**config.mk**
```make
export PLATFORM = asap7
export DESIGN_NAME = dual_issue_fetch_buffer
export DESIGN_NICKNAME = d
export VERILOG_FILES = /design/src/rtl/dual_issue_fetch_buffer_pkg.sv /design/src/rtl/dual_issue_fetch_buffer_issue_pair_check.sv /design/src/rtl/dual_issue_fetch_buffer.sv
export SDC_FILE = /design/constraint.sdc
export NUM_CORES = 1
export LEC_CHECK = 0
export ABC_AREA = 1
export BUFFER_PORTS_ARGS = -buffer_cell BUFx2_ASAP7_75t_R
export CORE_AREA = 3 3 34.1 37.4
export CORNER = TC
export DETAILED_ROUTE_END_ITERATION = 10
export DIE_AREA = 0 0 37.1 40.4
export GPL_TIMING_DRIVEN = 0
export PLACE_DENSITY = 0.71
export SLEW_MARGIN = 20
export SYNTH_ARGS = -nofsm -noshare
export SYNTH_HDL_FRONTEND = slang
export SYNTH_SLANG_ARGS = --single-unit
```
**constraint.sdc**
```tcl
# times in ps, capacitances in fF
create_clock -name clk -period 990 [get_ports clk]
set_clock_uncertainty 5 [all_clocks]
set_input_delay 49.5 -clock clk [delete_from_list [all_inputs] [get_ports clk]]
set_output_delay 49.5 -clock clk [all_outputs]
set_load 2 [all_outputs]
```
**src/rtl/dual_issue_fetch_buffer_pkg.sv**
```systemverilog
// Shared definitions for the dual-issue fetch buffer.
// Contents: MIPS-style opcode/funct constants, the NOP encoding, and dest_reg(),
// which returns the architectural register an instruction writes (0 = none).
package dual_issue_fetch_buffer_pkg;

  localparam logic [5:0] OP_RTYPE = 6'h00;
  localparam logic [5:0] OP_J     = 6'h02;
  localparam logic [5:0] OP_JAL   = 6'h03;
  localparam logic [5:0] OP_BEQ   = 6'h04;
  localparam logic [5:0] OP_BNE   = 6'h05;
  localparam logic [5:0] OP_LW    = 6'h23;
  localparam logic [5:0] OP_SW    = 6'h2B;
  localparam logic [5:0] FN_JR    = 6'h08;

  localparam logic [31:0] NOP = 32'h0000_0000;

  // Register written by instr; 0 means "writes nothing" (writes to $0 are discarded anyway).
  function automatic logic [4:0] dest_reg(input logic [31:0] instr);
    logic [5:0] op;
    op = instr[31:26];
    if (op == OP_RTYPE) begin
      dest_reg = (instr[5:0] == FN_JR) ? 5'd0 : instr[15:11];
    end else if (op == OP_JAL) begin
      dest_reg = 5'd31;
    end else if (op == OP_SW || op == OP_BEQ || op == OP_BNE || op == OP_J) begin
      dest_reg = 5'd0;
    end else begin
      dest_reg = instr[20:16];
    end
  endfunction

endpackage

```
**src/rtl/dual_issue_fetch_buffer_issue_pair_check.sv**
```systemverilog
// Combinational pairing check for the two head queue entries.
// Ports:
//   instr_a    in  32  older instruction (slot1 candidate)
//   instr_b    in  32  younger instruction (slot2 candidate)
//   dual_ok    out 1   both may issue together
//   split_ctrl out 1   instr_a is a control transfer
//   split_mem  out 1   both are memory ops (single data port)
//   split_raw  out 1   instr_b reads instr_a's destination
//   split_waw  out 1   both write the same destination
module issue_pair_check
  import dual_issue_fetch_buffer_pkg::*;
(
  input  logic [31:0] instr_a,
  input  logic [31:0] instr_b,
  output logic        dual_ok,
  output logic        split_ctrl,
  output logic        split_mem,
  output logic        split_raw,
  output logic        split_waw
);

  logic [5:0] op_a;
  logic [5:0] op_b;
  logic [4:0] dest_a;
  logic       mem_a;
  logic       mem_b;
  logic       unused_bits;

  assign op_a   = instr_a[31:26];
  assign op_b   = instr_b[31:26];
  assign dest_a = dest_reg(instr_a);
  assign mem_a  = (op_a == OP_LW) || (op_a == OP_SW);
  assign mem_b  = (op_b == OP_LW) || (op_b == OP_SW);

  assign split_ctrl = (op_a == OP_BEQ) || (op_a == OP_BNE) || (op_a == OP_J) ||
                      (op_a == OP_JAL) || ((op_a == OP_RTYPE) && (instr_a[5:0] == FN_JR));
  assign split_mem  = mem_a && mem_b;
  // rs and rt of instr_b are compared regardless of whether its format reads them.
  assign split_raw  = (dest_a != 5'd0) &&
                      ((dest_a == instr_b[25:21]) || (dest_a == instr_b[20:16]));
  assign split_waw  = (dest_a != 5'd0) && (dest_a == dest_reg(instr_b));
  assign dual_ok    = !(split_ctrl || split_mem || split_raw || split_waw);

  // Shamt/imm bits and instr_a's rs do not influence pairing.
  assign unused_bits = ^{instr_a[25:21], instr_a[10:6], instr_b[10:6]};

endmodule

```
**src/rtl/dual_issue_fetch_buffer.sv**
```systemverilog
// Instruction queue plus issue register between IMEM fetch and dual-issue decode.
// Ports:
//   clk, rst                 clock; synchronous active-high reset
//   fetch_valid[1:0]         instr0/instr1 valid (2'b10 is illegal and is ignored)
//   fetch_instr0/1, pc0/1    fetched instructions (0 older) and their PCs
//   fetch_ready              at least two free entries; writes accepted only when high
//   stall                    hold issue register, no pop (writes still accepted)
//   flush                    discard queue and issue register (beats stall and writes)
//   instruction1/2, pc1/2    issue register slots (slot1 older)
//   valid1/2                 slot holds a real instruction
//   count                    occupied queue entries
//   pair_split               last issue was single because a pairing rule fired
module dual_issue_fetch_buffer
  import dual_issue_fetch_buffer_pkg::*;
#(
  parameter int DEPTH = 8,
  parameter int AW    = $clog2(DEPTH)
) (
  input  logic          clk,
  input  logic          rst,
  input  logic [1:0]    fetch_valid,
  input  logic [31:0]   fetch_instr0,
  input  logic [31:0]   fetch_instr1,
  input  logic [31:0]   fetch_pc0,
  input  logic [31:0]   fetch_pc1,
  output logic          fetch_ready,
  input  logic          stall,
  input  logic          flush,
  output logic [31:0]   instruction1,
  output logic [31:0]   instruction2,
  output logic [31:0]   pc1,
  output logic [31:0]   pc2,
  output logic          valid1,
  output logic          valid2,
  output logic [AW:0]   count,
  output logic          pair_split
);

  localparam logic [AW:0] READY_MAX = (AW+1)'(DEPTH - 2);

  logic [31:0] instr_mem [DEPTH];
  logic [31:0] pc_mem    [DEPTH];

  logic [AW-1:0] rd_ptr_q, rd_ptr_d, wr_ptr_q, wr_ptr_d;
  logic [AW-1:0] rd_ptr_nx, wr_ptr_nx;
  logic [AW:0]   count_q, count_d, wr_cnt, pop_cnt;
  logic [31:0]   instr1_q, instr1_d, instr2_q, instr2_d;
  logic [31:0]   pc1_q, pc1_d, pc2_q, pc2_d;
  logic          valid1_q, valid1_d, valid2_q, valid2_d;
  logic          split_q, split_d;

  logic [31:0] head_instr, next_instr, head_pc, next_pc;
  logic        dual_ok, split_ctrl, split_mem, split_raw, split_waw;
  logic        unused_reasons;

  assign rd_ptr_nx  = rd_ptr_q + AW'(1);
  assign wr_ptr_nx  = wr_ptr_q + AW'(1);
  assign head_instr = instr_mem[rd_ptr_q];
  assign next_instr = instr_mem[rd_ptr_nx];
  assign head_pc    = pc_mem[rd_ptr_q];
  assign next_pc    = pc_mem[rd_ptr_nx];
  assign fetch_ready = (count_q <= READY_MAX);

  issue_pair_check u_pair_check (
    .instr_a    (head_instr),
    .instr_b    (next_instr),
    .dual_ok    (dual_ok),
    .split_ctrl (split_ctrl),
    .split_mem  (split_mem),
    .split_raw  (split_raw),
    .split_waw  (split_waw)
  );

  // Individual reasons are informational only; dual_ok already combines them.
  assign unused_reasons = split_ctrl ^ split_mem ^ split_raw ^ split_waw;

  always_comb begin
    wr_cnt   = '0;
    pop_cnt  = '0;
    instr1_d = instr1_q;
    instr2_d = instr2_q;
    pc1_d    = pc1_q;
    pc2_d    = pc2_q;
    valid1_d = valid1_q;
    valid2_d = valid2_q;
    split_d  = split_q;

    if (fetch_ready && !flush) begin
      case (fetch_valid)
        2'b01:   wr_cnt = (AW+1)'(1);
        2'b11:   wr_cnt = (AW+1)'(2);
        default: wr_cnt = '0;
      endcase
    end

    if (!stall) begin
      // Pop decision only looks at count_q, so entries written this edge wait a cycle.
      if (count_q == '0) begin
        pop_cnt = '0;
      end else if ((count_q >= (AW+1)'(2)) && dual_ok) begin
        pop_cnt = (AW+1)'(2);
      end else begin
        pop_cnt = (AW+1)'(1);
      end
      split_d  = (count_q >= (AW+1)'(2)) && !dual_ok;
      valid1_d = (pop_cnt != '0);
      valid2_d = (pop_cnt == (AW+1)'(2));
      instr1_d = valid1_d ? head_instr : NOP;
      pc1_d    = valid1_d ? head_pc    : 32'h0;
      instr2_d = valid2_d ? next_instr : NOP;
      pc2_d    = valid2_d ? next_pc    : 32'h0;
    end

    rd_ptr_d = rd_ptr_q + pop_cnt[AW-1:0];
    wr_ptr_d = wr_ptr_q + wr_cnt[AW-1:0];
    count_d  = count_q + wr_cnt - pop_cnt;
  end

  always_ff @(posedge clk) begin
    if (rst || flush) begin
      rd_ptr_q <= '0;
      wr_ptr_q <= '0;
      count_q  <= '0;
      instr1_q <= NOP;
      instr2_q <= NOP;
      pc1_q    <= '0;
      pc2_q    <= '0;
      valid1_q <= 1'b0;
      valid2_q <= 1'b0;
      split_q  <= 1'b0;
    end else begin
      rd_ptr_q <= rd_ptr_d;
      wr_ptr_q <= wr_ptr_d;
      count_q  <= count_d;
      instr1_q <= instr1_d;
      instr2_q <= instr2_d;
      pc1_q    <= pc1_d;
      pc2_q    <= pc2_d;
      valid1_q <= valid1_d;
      valid2_q <= valid2_d;
      split_q  <= split_d;
    end
  end

  // Storage has no reset; validity is tracked purely by pointers/count.
  always_ff @(posedge clk) begin
    if (!rst && wr_cnt != '0) begin
      instr_mem[wr_ptr_q] <= fetch_instr0;
      pc_mem[wr_ptr_q]    <= fetch_pc0;
      if (wr_cnt == (AW+1)'(2)) begin
        instr_mem[wr_ptr_nx] <= fetch_instr1;
        pc_mem[wr_ptr_nx]    <= fetch_pc1;
      end
    end
  end

  assign instruction1 = instr1_q;
  assign instruction2 = instr2_q;
  assign pc1          = pc1_q;
  assign pc2          = pc2_q;
  assign valid1       = valid1_q;
  assign valid2       = valid2_q;
  assign count        = count_q;
  assign pair_split   = split_q;

endmodule
```
==> flow_metrics.py, run 1 <==
metrics = {
    "status": {
        "status": "finished, final reports clean",
    },
    "grt": {
        "grt-ovfl-total": 0,
        "grtUsageTotal_pct": 16.2,
        "first_global_vias": 40000,
        "grt_max_degree": 24,
        "grt_pass1_wl_um": 28600,
    },
    "power": {
        "p_sw_share_pct": 35.4,
        "p_leak_nw": 565,
        "powerDensity_mw_per_mm2": 3940,
        "max-vdd-ir-drop_uv": 2630,
        "power.share.sequential_pct": 39.2,
        "switching_power_w": 0.000850,
        "clkPwrFrac_pct": 24.9,
        "comb_power_share_pct": 35.9,
        "power_w": 0.00240,
        "p_int_w": 0.00155,
    },
    "route": {
        "via_per_inst": 9.27,
        "wl_m3_um": 9580,
        "maxUsedRoutingLayer": "M7",
        "wl_m2_um": 6020,
        "dr.first_iter.drc_count": 1910,
        "routed_wl_um": 21600,
        "drt-pass1-iter-count": 9,
        "wl_per_cell_um": 4.05,
        "ant_nets": 0,
        "post-route-drc-count": 0,
        "wl_m4_um": 4490,
        "vias": 49300,
    },
    "sta": {
        "finalSetupViolCount": 0,
        "max_freq_mhz": 1190,
        "slew_headroom_pct": 44.4,
        "fin_crit_sh_pct": 85.0,
        "drv_slew": 0,
        "final.min_clock_period_ps": 841,
        "tns_ps": 0,
        "worst_slew_pin_slew_ps": 178,
        "final_hold_viol_count": 0,
        "rsz0062_at_grt": "no",
    },
    "yosys": {
        "synth_cells": 4287,
        "synth-async-reset-ratio_pct": 0,
        "synth_area_leaders": "DFFHQNx1 35%, AO221x1 16%, INVx1 6.2%, NOR2x1 6.1%, AND2x2 5.8%",
        "synth_compound_area_share_pct": 35.8,
        "ys_seq_area_share_pct": 35.4,
        "synth-simple-area-share_pct": 16.7,
        "yosysWarnings": 1,
        "syn_area_per_cell_um2": 0.125,
        "yosysTopAreaCell": "DFFHQNx1",
        "ys_ff_latch": 653,
        "synthFlopType": "DFFHQNx1",
        "synth_comb_area_leader": "compound AO/OA/AOI/OAI gates",
        "synthAdderAreaFrac_pct": 0.152,
        "netlist_area_um2": 537,
        "postSynthNetCount": 4425,
        "synth_top_cell_area_share_pct": 35.4,
        "synthXorXnorAreaFrac_pct": 0.543,
        "ys_types": 37,
    },
    "clocking": {
        "worstSkewPairLatency_ps": 106,
        "clkSinkCount": 653,
        "clkTransAtPathRegs_ps": 19,
        "cts_resized": 0,
        "cts_tree": "done",
        "numCtsBuffers": 37,
        "clockRootBuffer": "BUFx8",
        "cts_buffer_depth": 3,
        "htreeDepth": 2,
    },
    "floorplanning": {
        "core_area_mm2": 0.00106,
        "rows": 126,
        "ios": 270,
        "die_w_um": 37.1,
        "die_y_um": 40.4,
        "initial_utilization_pct": 50.9,
        "dieArea_mm2": 0.00150,
    },
    "worst_setup_path": {
        "critPathKind": "flop to flop",
        "crit_family": "buffers and inverters",
        "cp.depth": 23,
        "r2r_slack_ps": 149,
        "worst-path-buf-inv": 8,
        "path_max_fanout": 11,
        "reg2reg_depth": 23,
        "path_cells": "BUFx4f > NOR2x1 > BUFx2 > BUFx2 > BUFx2 > BUFx2 > AO221x1 > AO21x1 > XOR2x2 > NOR2x1 > NAND3x1 > NAND3x1 > AOI21x1 > NAND2x2 > NOR2x2 > BUFx6f > FAx1 > INVx1 > FAx1 > INVx1 > FAx1 > AO21x1 > AND3x1",
        "cpPeakStageDelay_ps": 71,
        "crit_path_end_kind": "flop",
        "r2r-start": "rd_ptr_q[0]",
        "startpoint_type": "flop",
        "cpMostUsedCell": "BUFx2",
        "crit_slowest_cell": "DFFHQNx1",
        "worstReg2RegEnd": "count[3]",
        "cp.required_ps": 1073,
        "critPathCapture": "count[3]",
        "cp.arrival_ps": 925,
        "crit_start": "rd_ptr_q[0]",
    },
    "placed_design": {
        "gp_congestion": 0.670,
        "port_buffers": 267,
        "dpl.cell_count": 4870,
        "hpwl_um": 14900,
    },
    "run": {
        "cap_violations": 0,
    },
    "layout": {
        "drive_above_1_share_pct": 32.4,
        "final_nets": 5112,
        "area_growth_pct": 13.4,
        "final_common_cell": "BUFx2",
        "final_cells": 5317,
        "final_cell_mix": "994 x BUFx2, 763 x INVx1, 653 x DFFHQNx1",
        "antenna_cells": 0,
        "finish.utilization_pct": 57.7,
    },
    "hold_path": {
        "min_path_type": "input port to flop",
    },
}
## stage by stage
stage	worst slack, ps	cell area, µm²	hold WS (ps)
floorplan	270	537	58.5
global placement	166	566	60.8
detailed placement	164	566	61.4
CTS	162	609	0.0614
global route	131	609	0.576
finish	149	609	3.58
## layer usage
layer  up-vias  track usage, %
M1       16400               -
M2       25800            32.6
M3        6048            31.6
M4         956            9.02
M5          58            6.07
M6          18           0.255
M7           -           0.245
## synth_stat cells (4+ instances only)
cell type,number
AOI221x1,24
BUFx3,9
AND2x2,356
NAND2x1,126
OA21x2,152
NAND2x2,4
AOI22x1,79
BUFx2,338
NAND3x1,13
OA211x2,7
FAx1,4
AND4x1,4
AO22x1,229
AOI21x1,104
OAI22x1,20
AND3x1,73
OAI21x1,97
NOR2x1,376
OR3x1,27
INVx1,763
AO21x1,147
BUFx6f,9
DFFHQNx1,653
AO221x1,597
AND5x1,5
BUFx4f,6
NOR3x1,9
XOR2x2,13
AO32x1,28
## timing repair
item,in CTS,in global routing
setup buffers,0,0
hold endpoints to repair,512,0
hold buffers,381,0
## power groups by stage
stage | logic (W) | registers, W | clock network (W)
3_3_place_gp | 0.000795 | 0.000969 | 0
5_1_grt | 0.000879 | 0.000944 | 0.000611
2_1_floorplan | 0.000615 | 0.000967 | 0
6_report | 0.000863 | 0.000942 | 0.000598
4_1_cts | 0.000841 | 0.000944 | 0.000589
3_5_place_dp | 0.000799 | 0.000970 | 0
## cell families (layout without fill, tap and decap cells)
group	Yosys count	in the layout
flops	653	653
xor+xnor	18	18
buf+inv	1129	1843
fa+ha+maj	4	4
compound gates	1485	1485
simple gates	998	998
## layout make-up
type                    count  area (µm²)
clock inverters             6       0.816
inverters                 767        33.6
clock buffers              60        14.5
flip-flops and latches    653         190
multi-input cells        2505         286
plain buffers             362        27.4
repair buffers            648        47.2
fillers                  5621         447
well taps                 316        9.21
## worst min-delay path: cells and delay by family
| family | cells | cell delay [ps] |
|---|---|---|
| and+or+nand+nor | 1 | 21 |
| buffers and inverters | 2 | 35 |
| AOI/OAI and AO/OA | 1 | 21 |
## registers in the layout (all words and copies together), names as in the netlist
| register | flops |
|---|---|
| instruction1 | 32 |
| pc1 | 32 |
| rd_ptr_q | 3 |
| valid2 | 1 |
| pair_split | 1 |
| instruction2 | 32 |
| pc_mem | 256 |
| valid1 | 1 |
| pc2 | 32 |
| count | 4 |
| wr_ptr_q | 3 |
| instr_mem | 256 |
## worst min path at each step
| stage | slack [ps] | end | depth (start not counted) | from |
|---|---|---|---|---|
| 6_report | 4 | instr_mem[2][18] | 4 | fetch_instr0[18] |
| 5_1_grt | 0.6 | instr_mem[6][27] | 4 | fetch_instr1[27] |
| 4_1_cts | 0.06 | pc_mem[4][26] | 4 | fetch_pc1[26] |
| 3_5_place_dp | 61 | pc2[24] | 3 | pc2[24] |
| 3_3_place_gp | 61 | pc1[29] | 3 | pc1[29] |
| 2_1_floorplan | 59 | instr_mem[0][0] | 1 | fetch_instr1[0] |
Power figures use the tool's default switching activity.
==> inputs of run 2 (changes only) <==
==> constraint.sdc (replaced) <==
# times in ps, capacitances in fF
create_clock -name clk -period 810 [get_ports clk]
set_clock_uncertainty 5 [all_clocks]
set_input_delay 40.5 -clock clk [delete_from_list [all_inputs] [get_ports clk]]
set_output_delay 40.5 -clock clk [all_outputs]
set_load 2 [all_outputs]
==> run 2 against run 1 <==
Compared with the run above: register-to-register slack got worse by 130 ps; design area rose by 0.50%; combinational power grew 24%; largest power group unchanged; critical endpoint unchanged.
==> flow_metrics.py, run 2 (synthesized netlist as in run 1, its figures left out) <==
metrics = {
    "layout": {
        "final_common_cell": "BUFx2",
        "final_nets": 5151,
        "area_growth_pct": 13.9,
        "fillers": 5631,
        "final_cell_mix": "1,027 x BUFx2, 763 x INVx1, 653 x DFFHQNx1",
        "fin_area_um2": 612,
        "top_regs": "instr_mem: 256 flops, pc_mem: 256 flops",
        "multi_input_area_um2": 286,
        "seqCellArea_um2": 190,
        "drive_above_1_share_pct": 32.9,
        "final_cells": 5356,
        "antenna_cells": 0,
    },
    "power": {
        "comb_power_share_pct": 36.2,
        "p_leak_nw": 570,
        "power.share.sequential_pct": 39.0,
        "switching_power_w": 0.00104,
        "p_sw_share_pct": 35.3,
        "max-vdd-ir-drop_uv": 3220,
        "powerDensity_mw_per_mm2": 4820,
        "p_int_w": 0.00191,
        "clkPwrFrac_pct": 24.8,
    },
    "worst_setup_path": {
        "crit_slowest_cell": "DFFHQNx1",
        "critPathKind": "flop to flop",
        "r2r-start": "rd_ptr_q[0]",
        "worstReg2RegEnd": "count[3]",
        "r2r_slack_ps": 16,
        "startpoint_type": "flop",
        "crit_path_end_kind": "flop",
        "cpPeakStageDelay_ps": 71,
        "crit_family": "buffers and inverters",
        "cp.arrival_ps": 879,
        "reg2reg_depth": 24,
        "path_cells": "INVx1 > BUFx6f > NOR2x2 > BUFx4f > BUFx2 > BUFx2 > AO22x1 > OA21x2 > AO21x1 > XOR2x2 > NOR2x1 > NAND3x1 > NAND3x1 > AOI21x1 > NAND2x2 > NOR2x2 > BUFx6f > FAx1 > INVx1 > FAx1 > INVx1 > FAx1 > AO21x1 > AND3x1",
        "path_max_fanout": 11,
        "cp.required_ps": 895,
        "worst-path-buf-inv": 8,
    },
    "grt": {
        "grt_max_degree": 24,
        "grt-ovfl-total": 0,
        "grt_pass1_wl_um": 28600,
        "first_global_vias": 40200,
        "grtUsageTotal_pct": 16.3,
    },
    "sta": {
        "fin_hold_ws_ps": 1.65,
        "max_freq_mhz": 1260,
        "worst_slew_pin_slew_ps": 180,
        "finalWorstSetupSlack_ps": 16.1,
        "final_hold_viol_count": 0,
        "finalSetupViolCount": 0,
        "final.min_clock_period_ps": 794,
        "drv_slew": 0,
        "slew_headroom_pct": 43.7,
        "tns_ps": 0,
        "fin_crit_sh_pct": 98.0,
    },
    "hold_path": {
        "min_path_type": "input port to flop",
        "hp-start": "fetch_instr0[30]",
        "holdPathEnd": "instr_mem[4][30]",
        "whs_path_depth": 4,
    },
    "route": {
        "drt-pass1-iter-count": 6,
        "post-route-drc-count": 0,
        "routed_wl_um": 21600,
        "wl_per_cell_um": 4.04,
        "ant_nets": 0,
        "dr.first_iter.drc_count": 2052,
        "vias": 49600,
        "via_per_inst": 9.26,
    },
    "clocking": {
        "clkSinkCount": 653,
        "htreeDepth": 2,
        "worstSkewPairLatency_ps": 107,
        "clkTransAtPathRegs_ps": 21,
        "cts_tree": "done",
        "numCtsBuffers": 37,
        "clockRootBuffer": "BUFx8",
        "cts_buffer_depth": 3,
    },
    "placed_design": {
        "placed_area_um2": 566,
        "dp_slack_ps": -16.4,
        "dpl.cell_count": 4870,
        "port_buffers": 267,
        "hpwl_um": 14900,
        "gp_congestion": 0.670,
    },
    "floorplanning": {
        "core_area_mm2": 0.00106,
        "die_y_um": 40.4,
        "ios": 270,
        "dieArea_mm2": 0.00150,
        "die_w_um": 37.1,
        "initial_utilization_pct": 50.9,
        "rows": 126,
    },
    "status": {
        "status": "finished, final reports clean",
    },
    "run": {
        "cap_violations": 0,
    },
}
-- run 2: cell types whose count changed in the layout (fill, tap and decap cells not counted), sizes merged --
cell,before,now
BUF,1070,1109
-- run 2: through the flow --
step	util (%)	power, W
floorplan	-	0.00193
global placement	53.6	0.00216
detailed placement	53.6	0.00216
CTS	57.9	0.00291
global route	58.0	0.00299
finish	58.0	0.00295
-- run 2: layout make-up --
type                    count  area share, %
multi-input cells        2505           46.7
flip-flops and latches    653           31.1
repair buffers            687           8.19
inverters                 767           5.49
plain buffers             362           4.49
clock buffers              60           2.37
well taps                 316           1.51
clock inverters             6          0.133
-- run 2: power groups by stage --
stage	clock (W)	sequential, W	combinational (W)
6_report	0.000731	0.00115	0.00107
5_1_grt	0.000747	0.00115	0.00109
4_1_cts	0.000720	0.00115	0.00104
3_5_place_dp	0	0.00119	0.000977
3_3_place_gp	0	0.00118	0.000971
2_1_floorplan	0	0.00118	0.000752
-- run 2: routing by layer --
metal	share of wire [%]	up-vias	wire length [µm]	global-route usage (%)
M7	0.29	-	62	0.278
M6	0.40	20	86	0.332
M5	6.4	70	1390	6.13
M4	21	1023	4580	8.97
M3	44	6327	9570	31.6
M2	27	25700	5930	32.7
M1	-	16500	-	-
-- run 2: worst max path at each step --
stage / startpoint / to / slack [ps] / depth (start not counted)
final: rd_ptr_q[0] / count[3] / 16 / 24
after global routing: rd_ptr_q[0] / count[3] / -0.6 / 27
after CTS: rd_ptr_q[0] / count[3] / 24 / 27
after detailed placement: rd_ptr_q[0] / count[3] / -16 / 23
after global placement: rd_ptr_q[0] / count[3] / -14 / 23
after floorplan: rd_ptr_q[0] / count[3] / 90 / 29
-- run 2: what timing repair did --
action | CTS | global route
hold endpoints to repair | 512 | 2
setup buffers | 1 | 2
pin swaps | 0 | 1
endpoints found under the setup margin | 2 | 2
hold buffers | 415 | 2
gates resized for setup | 1 | 4
-- run 2: worst reg2reg max path: stages (launching register included) --
cell      delay (ps)
DFFHQNx1          71
INVx1             25
BUFx6f            30
NOR2x2            37
BUFx4f            41
BUFx2             44
BUFx2             47
AO22x1            39
OA21x2            24
AO21x1            38
XOR2x2            47
NOR2x1            13
NAND3x1           26
NAND3x1           16
AOI21x1           33
NAND2x2           21
NOR2x2            15
BUFx6f            26
FAx1              46
INVx1             20
FAx1              24
INVx1             21
FAx1              26
AO21x1            21
AND3x1            23
==> inputs of run 3 (changes only) <==
--- a/config.mk
+++ b/config.mk
@@ -12,7 +12,7 @@
 export DETAILED_ROUTE_END_ITERATION = 10
 export DIE_AREA = 0 0 37.1 40.4
 export GPL_TIMING_DRIVEN = 0
-export PLACE_DENSITY = 0.71
+export PLACE_DENSITY = 0.69
 export SLEW_MARGIN = 20
 export SYNTH_ARGS = -nofsm -noshare
 export SYNTH_HDL_FRONTEND = slang
==> run 3 against run 2 <==
Compared with the run above: combinational power grew 4%; largest cell class unchanged; sequential cell count is the same; worst hold slack gained 2.9 ps; design area grew 0.95%; critical path depth grew 2; global-route usage grew 0.32 points; cell count grew 0.60%; first-iteration DRC count shrank 13%; routed wire length grew 1.8%; via count grew 0.91%; critical endpoint unchanged; non-clock buffer count grew 31; clock power grew 6.4%.
==> flow_metrics.py, run 3 (synthesized netlist as in run 1, its figures left out) <==
metrics = {
    "route": {
        "drt-pass1-iter-count": 7,
        "dr.first_iter.drc_count": 1792,
        "wl_per_cell_um": 4.09,
        "routed_wl_um": 22000,
        "ant_nets": 0,
        "vias": 50100,
        "post-route-drc-count": 0,
        "wl_m3_um": 9970,
        "wl_m4_um": 4540,
        "wl_m2_um": 6150,
        "via_per_inst": 9.29,
    },
    "sta": {
        "worst_slew_pin_slew_ps": 183,
        "tns_ps": 0,
        "slew_headroom_pct": 43.0,
        "final.min_clock_period_ps": 790,
        "max_freq_mhz": 1270,
        "fin_crit_sh_pct": 97.6,
        "finalSetupViolCount": 0,
        "drv_slew": 0,
        "final_hold_viol_count": 0,
    },
    "layout": {
        "drive_above_1_share_pct": 33.6,
        "seqCellArea_um2": 190,
        "multi_input_area_um2": 287,
        "final_common_cell": "BUFx2",
        "fillers": 5742,
        "area_growth_pct": 15.0,
        "top_regs": "instr_mem: 256 flops, pc_mem: 256 flops",
        "antenna_cells": 0,
        "final_nets": 5183,
        "final_cell_mix": "1,020 x BUFx2, 762 x INVx1, 653 x DFFHQNx1",
        "final_cells": 5388,
    },
    "power": {
        "p_leak_nw": 578,
        "max-vdd-ir-drop_uv": 3050,
        "powerDensity_mw_per_mm2": 4920,
    },
    "run": {
        "cap_violations": 0,
    },
    "worst_setup_path": {
        "startpoint_type": "flop",
        "cp.arrival_ps": 871,
        "path_max_fanout": 11,
        "cp.required_ps": 890,
        "crit_path_end_kind": "flop",
        "critPathKind": "flop to flop",
    },
    "clocking": {
        "clkSinkCount": 653,
        "clockRootBuffer": "BUFx8",
        "cts_buffer_depth": 3,
        "worstSkewPairLatency_ps": 109,
        "cts_tree": "done",
        "numCtsBuffers": 38,
        "htreeDepth": 2,
        "clkTransAtPathRegs_ps": 16,
    },
    "grt": {
        "grtUsageTotal_pct": 16.6,
        "first_global_vias": 40300,
        "grt_max_degree": 26,
        "grt_pass1_wl_um": 29200,
        "grt-ovfl-total": 0,
    },
    "placed_design": {
        "hpwl_um": 15100,
        "port_buffers": 267,
        "dpl.cell_count": 4870,
        "gp_congestion": 0.676,
    },
    "hold_path": {
        "min_path_type": "input port to flop",
    },
    "floorplanning": {
        "die_y_um": 40.4,
        "die_w_um": 37.1,
        "rows": 126,
        "initial_utilization_pct": 50.9,
        "dieArea_mm2": 0.00150,
        "ios": 270,
        "core_area_mm2": 0.00106,
    },
    "status": {
        "status": "finished, final reports clean",
    },
}
==> run 3: changes by cell type in the layout (fill, tap and decap cells not counted), moves of 2 or more <==
| cell | previous run | this run |
|---|---|---|
| BUFx4f | 13 | 15 |
| INVx6 | 0 | 2 |
| BUFx6f | 9 | 11 |
| NAND2x2 | 5 | 10 |
| NAND2x1 | 125 | 120 |
| BUFx24 | 0 | 4 |
| NOR2x1 | 376 | 370 |
| BUFx2 | 1027 | 1020 |
| BUFx3 | 14 | 42 |
| NOR2x2 | 3 | 9 |
| CKINVDCx5p33 | 0 | 2 |
==> run 3: area by class of cell <==
class	count	area share [%]
Buffer	361	4.52
Clock buffer	57	2.46
Clock inverter	10	0.290
Inverter	767	5.44
Multi-Input combinational cell	2505	46.4
Sequential cell	653	30.8
Tap cell	316	1.49
Timing Repair Buffer	719	8.55
==> run 3: worst max-delay path: stages (launching register included) <==
cell and delay (ps):
DFFHQNx1 54, BUFx6f 26, NOR2x2 24, XOR2x2 55, INVx3 21, BUFx6f 32, BUFx6f 30, BUFx2 45
AOI21x1 36, NAND2x1 17, NOR2x1 14, NOR2x1 13, XOR2x2 37, AND3x1 28, NAND2x1 13, NAND3x1 15
AOI21x1 26, NAND2x2 26, NOR2x2 18, BUFx10 35, FAx1 39, INVx1 19, FAx1 24, INVx1 21
FAx1 27, AO21x1 22, AND3x1 23
==> run 3: what timing repair did <==
item / 4_1_cts / 5_1_grt
setup buffers: 1 / 20
setup endpoints to repair: 2 / 2
hold buffers: 431 / 0
resized for setup: 2 / 43
pin swaps: 0 / 13
endpoints found under the hold margin: 512 / 0
==> run 3: worst paths after layout <==
path	startpoint	end	slack [ps]	cells past startpoint
max	rd_ptr_q[1]	count[3]	20	26
min	fetch_instr0[19]	instr_mem[7][19]	5	4
max reg2reg	rd_ptr_q[1]	count[3]	20	26
min reg2reg	pc1[25]	pc1[25]	61	3
==> run 3: through the flow <==
stage / util [%] / setup WS [ps] / hold slack (ps) / instance area, µm² / total power, W
2_1_floorplan: - / 90.4 / 49.5 / 537 / 0.00193
3_3_place_gp: 53.6 / -29.9 / 60.9 / 566 / 0.00216
3_5_place_dp: 53.6 / -30.6 / 61.4 / 566 / 0.00217
4_1_cts: 58.2 / 0.554 / 0.0297 / 615 / 0.00298
5_1_grt: 58.5 / -0.944 / 0.0982 / 618 / 0.00308
6_report: 58.5 / 19.7 / 4.53 / 618 / 0.00304
==> run 3: metal layers <==
layer | part of all wire, % | global-route usage [%] | up-vias
M2 | 28 | 33.5 | 26300
M1 | - | - | 16500
M5 | 5.8 | 5.53 | 72
M7 | 0.027 | 0.0297 | -
M6 | 0.34 | 0.0283 | 4
M4 | 21 | 9.19 | 1004
M3 | 45 | 32.8 | 6212
==> run 3: report_power, final <==
group,internal [W],switching [W]
logic,0.000448,0.000664
clock network,0.000404,0.000374
registers,0.00111,0.0000367
total,0.00197,0.00108
